**src/rtl/fft_peak_finder_pkg.sv**
```systemverilog
// Shared constants for the FFT peak finder: data field layout, tag layout and FSM encoding.
package fft_peak_finder_pkg;

  localparam int DATA_WIDTH_DEF = 24;
  localparam int RE_LSB         = 0;
  localparam int IM_LSB         = 24;
  localparam int USER_WIDTH     = 16;

  // Sideband tag = {valid, first, last, in_range, err, k}; flag offsets sit above k.
  localparam int TAG_FLAGS  = 5;
  localparam int TAG_ERR    = 0;
  localparam int TAG_INRNG  = 1;
  localparam int TAG_LAST   = 2;
  localparam int TAG_FIRST  = 3;
  localparam int TAG_VALID  = 4;

  typedef enum logic {
    IDLE  = 1'b0,
    ACCUM = 1'b1
  } state_t;

endpackage

```
**src/rtl/fft_peak_finder_if.sv**
```systemverilog
// FFT output stream as seen by the passive peak-finder tap.
interface fft_peak_finder_if
  import fft_peak_finder_pkg::*;
#(
  parameter int DATA_WIDTH = DATA_WIDTH_DEF
);
  logic [2*DATA_WIDTH-1:0] fft_tdata;
  logic                    fft_tvalid;
  logic                    fft_tlast;
  logic [USER_WIDTH-1:0]   fft_tuser;

  modport master (output fft_tdata, output fft_tvalid, output fft_tlast, output fft_tuser);
  modport slave  (input  fft_tdata, input  fft_tvalid, input  fft_tlast, input  fft_tuser);
endinterface

```
**src/rtl/fft_peak_finder_cmag_sq.sv**
```systemverilog
// Two-stage exact |re + j*im|^2 pipeline with a pass-through tag of arbitrary width.
module fft_peak_finder_cmag_sq #(
  parameter int DATA_WIDTH = 24,
  parameter int TAG_WIDTH  = 1
) (
  input  logic                         clock,
  input  logic                         reset,
  input  logic signed [DATA_WIDTH-1:0] i_re,
  input  logic signed [DATA_WIDTH-1:0] i_im,
  input  logic [TAG_WIDTH-1:0]         i_tag,
  output logic [2*DATA_WIDTH-1:0]      o_sq,
  output logic [TAG_WIDTH-1:0]         o_tag
);

  logic signed [DATA_WIDTH-1:0]   w_lane [2];
  logic signed [2*DATA_WIDTH-1:0] r_lane_sq [2];
  logic [TAG_WIDTH-1:0]           r_tag_s1;
  logic [TAG_WIDTH-1:0]           r_tag_s2;
  logic [2*DATA_WIDTH-1:0]        r_sq;

  assign w_lane[0] = i_re;
  assign w_lane[1] = i_im;

  // Each square is non-negative and at most 2^(2*DATA_WIDTH-2), so the signed product never wraps.
  genvar gi;
  generate
    for (gi = 0; gi < 2; gi++) begin : g_lane
      always_ff @(posedge clock or posedge reset) begin
        if (reset) begin
          r_lane_sq[gi] <= '0;
        end else begin
          r_lane_sq[gi] <= w_lane[gi] * w_lane[gi];
        end
      end
    end
  endgenerate

  always_ff @(posedge clock or posedge reset) begin
    if (reset) begin
      r_tag_s1 <= '0;
      r_tag_s2 <= '0;
      r_sq     <= '0;
    end else begin
      r_tag_s1 <= i_tag;
      r_tag_s2 <= r_tag_s1;
      r_sq     <= $unsigned(r_lane_sq[0]) + $unsigned(r_lane_sq[1]);
    end
  end

  assign o_sq  = r_sq;
  assign o_tag = r_tag_s2;

endmodule

```
**src/rtl/fft_peak_finder.sv**
```systemverilog
// Passive FFT stream tap: finds the strongest positive-frequency bin of each frame and reports it.
module fft_peak_finder
  import fft_peak_finder_pkg::*;
#(
  parameter int ADDR_WIDTH = 11,
  parameter int K_MIN      = 2,
  parameter int DATA_WIDTH = DATA_WIDTH_DEF
) (
  input  logic                    clock,
  input  logic                    reset,
  fft_peak_finder_if.slave        fft,
  output logic [ADDR_WIDTH-1:0]   k_max,
  output logic                    k_max_valid,
  output logic [2*DATA_WIDTH-1:0] peak_mag,
  output logic                    frame_err
);

  localparam int                TAG_W   = ADDR_WIDTH + TAG_FLAGS;
  localparam int                CNT_W   = ADDR_WIDTH + 2;
  localparam logic [CNT_W-1:0]  N_BEATS = CNT_W'(1) << ADDR_WIDTH;
  localparam logic [CNT_W-1:0]  CNT_SAT = N_BEATS + CNT_W'(1);

  state_t                  r_state;
  state_t                  w_state_next;
  logic [CNT_W-1:0]        r_beat_cnt;
  logic [CNT_W-1:0]        w_cnt_next;
  logic [CNT_W-1:0]        w_cnt_now;
  logic                    w_first;
  logic                    w_last;
  logic [ADDR_WIDTH-1:0]   w_k;
  logic                    w_in_range;
  logic [TAG_W-1:0]        w_tag_in;
  logic [TAG_W-1:0]        w_tag_s2;
  logic [2*DATA_WIDTH-1:0] w_sq_s2;

  logic [2*DATA_WIDTH-1:0] r_max_mag;
  logic [ADDR_WIDTH-1:0]   r_max_k;
  logic                    r_seen;
  logic [2*DATA_WIDTH-1:0] w_base_mag;
  logic [ADDR_WIDTH-1:0]   w_base_k;
  logic                    w_base_seen;
  logic                    w_upd;
  logic [2*DATA_WIDTH-1:0] w_new_mag;
  logic [ADDR_WIDTH-1:0]   w_new_k;
  logic                    w_new_seen;
  logic                    w_s_valid;
  logic                    w_s_report;

  always_ff @(posedge clock or posedge reset) begin
    if (reset) begin
      r_state    <= IDLE;
      r_beat_cnt <= '0;
    end else begin
      r_state    <= w_state_next;
      r_beat_cnt <= w_cnt_next;
    end
  end

  // w_cnt_now is the frame length including the current beat; it saturates so oversize frames stay flagged.
  always_comb begin
    w_state_next = r_state;
    w_cnt_next   = r_beat_cnt;
    w_first      = 1'b0;
    w_last       = 1'b0;
    w_cnt_now    = (r_beat_cnt == CNT_SAT) ? CNT_SAT : r_beat_cnt + CNT_W'(1);
    if (r_state == IDLE) begin
      w_cnt_now = CNT_W'(1);
    end
    if (fft.fft_tvalid) begin
      w_first = (r_state == IDLE);
      if (fft.fft_tlast) begin
        w_last       = 1'b1;
        w_state_next = IDLE;
        w_cnt_next   = '0;
      end else begin
        w_state_next = ACCUM;
        w_cnt_next   = w_cnt_now;
      end
    end
  end

  assign w_k        = fft.fft_tuser[ADDR_WIDTH-1:0];
  assign w_in_range = (w_k >= ADDR_WIDTH'(K_MIN)) && !w_k[ADDR_WIDTH-1];
  assign w_tag_in   = {fft.fft_tvalid, w_first, w_last, w_in_range, (w_cnt_now != N_BEATS), w_k};

  fft_peak_finder_cmag_sq #(
    .DATA_WIDTH (DATA_WIDTH),
    .TAG_WIDTH  (TAG_W)
  ) u_cmag_sq (
    .clock (clock),
    .reset (reset),
    .i_re  (fft.fft_tdata[RE_LSB +: DATA_WIDTH]),
    .i_im  (fft.fft_tdata[IM_LSB +: DATA_WIDTH]),
    .i_tag (w_tag_in),
    .o_sq  (w_sq_s2),
    .o_tag (w_tag_s2)
  );

  // A first-tagged beat starts from an empty max, so the previous frame never leaks into this one.
  always_comb begin
    w_s_valid   = w_tag_s2[ADDR_WIDTH + TAG_VALID];
    w_s_report  = w_s_valid && w_tag_s2[ADDR_WIDTH + TAG_LAST];
    w_base_mag  = r_max_mag;
    w_base_k    = r_max_k;
    w_base_seen = r_seen;
    if (w_tag_s2[ADDR_WIDTH + TAG_FIRST]) begin
      w_base_mag  = '0;
      w_base_k    = '0;
      w_base_seen = 1'b0;
    end
    w_upd      = w_s_valid && w_tag_s2[ADDR_WIDTH + TAG_INRNG] &&
                 (!w_base_seen || (w_sq_s2 > w_base_mag));
    w_new_mag  = w_upd ? w_sq_s2 : w_base_mag;
    w_new_k    = w_upd ? w_tag_s2[ADDR_WIDTH-1:0] : w_base_k;
    w_new_seen = w_base_seen || w_upd;
  end

  always_ff @(posedge clock or posedge reset) begin
    if (reset) begin
      r_max_mag   <= '0;
      r_max_k     <= '0;
      r_seen      <= 1'b0;
      k_max       <= '0;
      k_max_valid <= 1'b0;
      peak_mag    <= '0;
      frame_err   <= 1'b0;
    end else begin
      k_max_valid <= w_s_report;
      if (w_s_valid) begin
        r_max_mag <= w_new_mag;
        r_max_k   <= w_new_k;
        r_seen    <= w_new_seen;
      end
      if (w_s_report) begin
        k_max     <= w_new_k;
        peak_mag  <= w_new_mag;
        frame_err <= w_tag_s2[ADDR_WIDTH + TAG_ERR];
      end
    end
  end

endmodule

```
**src/flat_wrapper.sv**
```systemverilog
// flat-port wrapper written by rule: the top's interface ports become plain ports
module fft_peak_finder_flat import fft_peak_finder_pkg::*;
#(
  parameter int ADDR_WIDTH = 11,
  parameter int K_MIN      = 2,
  parameter int DATA_WIDTH = DATA_WIDTH_DEF
)
  (clock, reset, k_max, k_max_valid, peak_mag, frame_err, fft_fft_tdata, fft_fft_tvalid, fft_fft_tlast, fft_fft_tuser);
  fft_peak_finder_if #(.DATA_WIDTH(DATA_WIDTH)) fft_i ();
  input  logic clock;
  input  logic reset;
  output logic [ADDR_WIDTH-1:0] k_max;
  output logic k_max_valid;
  output logic [2*DATA_WIDTH-1:0] peak_mag;
  output logic frame_err;
  input wire logic [$bits(fft_i.fft_tdata)-1:0] fft_fft_tdata;
  input wire logic [$bits(fft_i.fft_tvalid)-1:0] fft_fft_tvalid;
  input wire logic [$bits(fft_i.fft_tlast)-1:0] fft_fft_tlast;
  input wire logic [$bits(fft_i.fft_tuser)-1:0] fft_fft_tuser;
  assign fft_i.fft_tdata = fft_fft_tdata;
  assign fft_i.fft_tvalid = fft_fft_tvalid;
  assign fft_i.fft_tlast = fft_fft_tlast;
  assign fft_i.fft_tuser = fft_fft_tuser;
  fft_peak_finder #(.ADDR_WIDTH(ADDR_WIDTH), .K_MIN(K_MIN), .DATA_WIDTH(DATA_WIDTH)) u_core (.clock(clock), .reset(reset), .fft(fft_i), .k_max(k_max), .k_max_valid(k_max_valid), .peak_mag(peak_mag), .frame_err(frame_err));
endmodule
```
**config.mk**
```make
export PLATFORM = ihp-sg13g2
export DESIGN_NAME = fft_peak_finder_flat
export DESIGN_NICKNAME = d
export VERILOG_FILES = /design/src/rtl/fft_peak_finder_pkg.sv /design/src/rtl/fft_peak_finder_if.sv /design/src/rtl/fft_peak_finder_cmag_sq.sv /design/src/rtl/fft_peak_finder.sv /design/src/flat_wrapper.sv
export SDC_FILE = /design/constraint.sdc
export NUM_CORES = 2
export LEC_CHECK = 0
export BUFFER_PORTS_ARGS = -buffer_cell sg13g2_buf_2
export CAP_MARGIN = 5
export CORE_ASPECT_RATIO = 0.5
export CORE_MARGIN = 30
export CORE_UTILIZATION = 35
export CTS_BUF_LIST = sg13g2_buf_4 sg13g2_buf_8
export DETAILED_ROUTE_END_ITERATION = 7
export PLACE_DENSITY = 0.48
export SYNTH_ARGS = -nofsm -noshare
export SYNTH_HDL_FRONTEND = slang
export SYNTH_SLANG_ARGS = --single-unit
```
**constraint.sdc**
```tcl
create_clock -name clock -period 7 [get_ports clock]
set_input_delay 0 -clock clock [delete_from_list [all_inputs] [get_ports clock]]
set_output_delay 0 -clock clock [all_outputs]
set_load 0.02 [all_outputs]
```
==> impl_metrics.ini <==
[status]
status = completed

[worst_setup_path]
cp_slowest_cell = nor3_1
ff2ff_path_depth = 26
rr_startpoint = u_core.u_cmag_sq.r_lane_sq[6]$_DFF_PP0_
critical_path_required_ns = 7.09
path_delay_family = compound AO/OA/AOI/OAI gates
startpoint = fft_fft_tdata[0]
end_kind = register
start_kind = input pin
arrival_ns = 5.49
reg2reg_to = u_core.u_cmag_sq.o_sq[46]$_DFF_PP0_
r2r_setup_slack_ns = 2.40
max_stage_delay_ns = 0.44
cp_num_buf_inv = 5
critPathCapture = u_core.u_cmag_sq.r_lane_sq[95]$_DFF_PP0_
path_depth = 30
path_class = input pin to register
worst-path-max-fanout = 8

[synth]
synth_top_area_cell = xnor2_1
avgSynthCellArea_um2 = 11.2
syn-num-nets = 12722
ys.warnings.count = 1
synth_flop_cell = dfrbpq_1
synth_top_area_frac = 0.157
ys_seq_area_frac = 0.107
ys_ff_latch = 309
syn_area_mm2 = 0.142
syn_inst = 12654
synthTopCellsByArea = xnor2_1 (16%), dfrbpq_1 (11%), o21ai_1 (8.4%)
yosysUniqueCellTypes = 40

[sta]
relSlewSlack = 0.645
finalSetupViolCount = 0
setup_ws_ns = 1.60
finalHoldViolCount = 0
tns_ns = 0
drv_slew = 0
worst_pin_slew_ns = 0.889
finalClockSkew_ns = 0.0148
fmax_ghz = 0.185
fin_crit_ns = 5.40
drv_fanout = 0
fin_crit_sh = 0.772
rsz0062_at_grt = false

[routing]
wl_metal4_mm = 15.1
drt-wirelength-per-cell_um = 31.2
routed-via-count = 79691
ant_nets = 0
detail_route.wirelength_mm = 368
dr.pass1.iters = 5
via_per_inst = 6.76
post-route-drc-count = 0
first_iter_violations = 4799
wl_metal3_mm = 171
metal2_length_mm = 181

[floorplan]
die_w_um = 961
chipHeight_um = 511
std_cell_rows = 119
num_io_pins = 129
taps = 0
start_util = 0.351
die_area_mm2 = 0.491
core_area_mm2 = 0.405

[placed_design]
hpwl_mm = 312
pre_cts_ws_ns = 1.54
port_buffers = 123
gp_congestion = 0.492

[finish]
layout_commonest_cell = xnor2_1
nNetsFinal = 11859
area_growth_syn_to_layout_pct = -7.65
layout_common_cells = xnor2_1 (1539), nand2_1 (1419), o21ai_1 (1311)
drive_gt1_frac = 0.0224

[clock_network]
cts_tree = built
clock-sinks = 309
cts_buffer_depth = 3
clkTransAtPathRegs_ns = 0.03
clk_latency_ns = 0.30
cts-root-buf = buf_8
h-tree-depth = 3
cts_buffers = 48
cts_resized = 0

[global_routing]
grt_pass1_wl_mm = 544
antenna_found_initial = 4
overflow = 0
grt_max_degree = 9
first_global_vias = 76684
grt_util_all_layers = 0.0920

[run]
drv_cap = 0

[min_path]
min_path_type = input pin to asynchronous set/reset pin
==> cells by family after synthesis <==
family,Yosys count,share of synthesized area
buffers and inverters,2230,0.150
AND/OR/NAND/NOR,4693,0.283
XOR/XNOR,2150,0.220
multiplexers,144,0.0184
flip-flops,309,0.107
AO/OA/AOI/OAI,3128,0.222
==> per-layer routing <==
metal	part of all wire	up-vias	global-route usage
Metal5	0.0022	-	0.000454
Metal2	0.49	37361	0.213
Metal1	-	40261	-
Metal3	0.46	2020	0.157
Metal4	0.041	49	0.00306
==> cell type report <==
cell class	count	area, um^2
sequential	309	15100
timing repair buffer	930	7130
multi-input combinational	10115	106000
fill	28053	274000
clock buffer	49	1160
inverter	387	2140
clock inverter	2	12.7
antenna	3	16.3
==> state kept, by name, summed over array words and instances, names as in the netlist <==
register / cells
u_core.k_max: 11
u_core.u_cmag_sq.o_tag: 16
u_core.peak_mag: 48
u_core.u_cmag_sq.r_tag_s1: 16
u_core.r_seen: 1
u_core.u_cmag_sq.o_sq: 48
u_core.frame_err: 1
u_core.k_max_valid: 1
u_core.r_beat_cnt: 13
u_core.r_max_mag: 48
u_core.r_state: 1
u_core.r_max_k: 11
u_core.u_cmag_sq.r_lane_sq: 94
==> through the flow <==
stage / cells / utilization / instance area (um^2) / hold WS [ns]
floorplan: 12654 / - / 142000 / 0.0322
global placement: 11727 / 0.320 / 130000 / 0.0908
detailed placement: 11727 / 0.320 / 130000 / 0.0924
CTS: 11792 / 0.324 / 131000 / 0.0685
global route: 11794 / 0.324 / 131000 / 0.0812
finish: 11795 / 0.324 / 131000 / 0.0844
==> synthesized netlist by cell type, types with 197 or more instances <==
cell type,number
nand4_1,204
o21ai_1,1311
buf_8,207
dfrbpq_1,309
nor2_1,984
nand3_1,362
nor3_1,232
a21oi_1,807
buf_1,1073
xnor2_1,1539
a22oi_1,456
xor2_1,611
inv_1,372
or2_1,209
buf_2,378
nor2b_1,197
nand2_1,1419
nand2b_1,262
and2_1,362
a21o_1,346
==> how the worst min path moves through the flow <==
stage                 startpoint                                 endpoint
2_1_floorplan  fft_fft_tdata[24]  u_core.u_cmag_sq.r_lane_sq[0]$_DFF_PP0_
3_3_place_gp    fft_fft_tuser[0]   u_core.u_cmag_sq.r_tag_s1[0]$_DFF_PP0_
3_5_place_dp    fft_fft_tuser[0]   u_core.u_cmag_sq.r_tag_s1[0]$_DFF_PP0_
4_1_cts                    reset      u_core.u_cmag_sq.o_sq[40]$_DFF_PP0_
5_1_grt                    reset      u_core.u_cmag_sq.o_sq[40]$_DFF_PP0_
6_report                   reset      u_core.u_cmag_sq.o_sq[40]$_DFF_PP0_
==> repair_timing <==
action,in CTS,in global routing
hold buffers,14,0
endpoints found under the setup margin,0,0
setup buffers,0,0
endpoints found under the hold margin,19,0
Power is not shown: default switching activity piles up to over one toggle a cycle in this logic, so the estimate is an artifact.
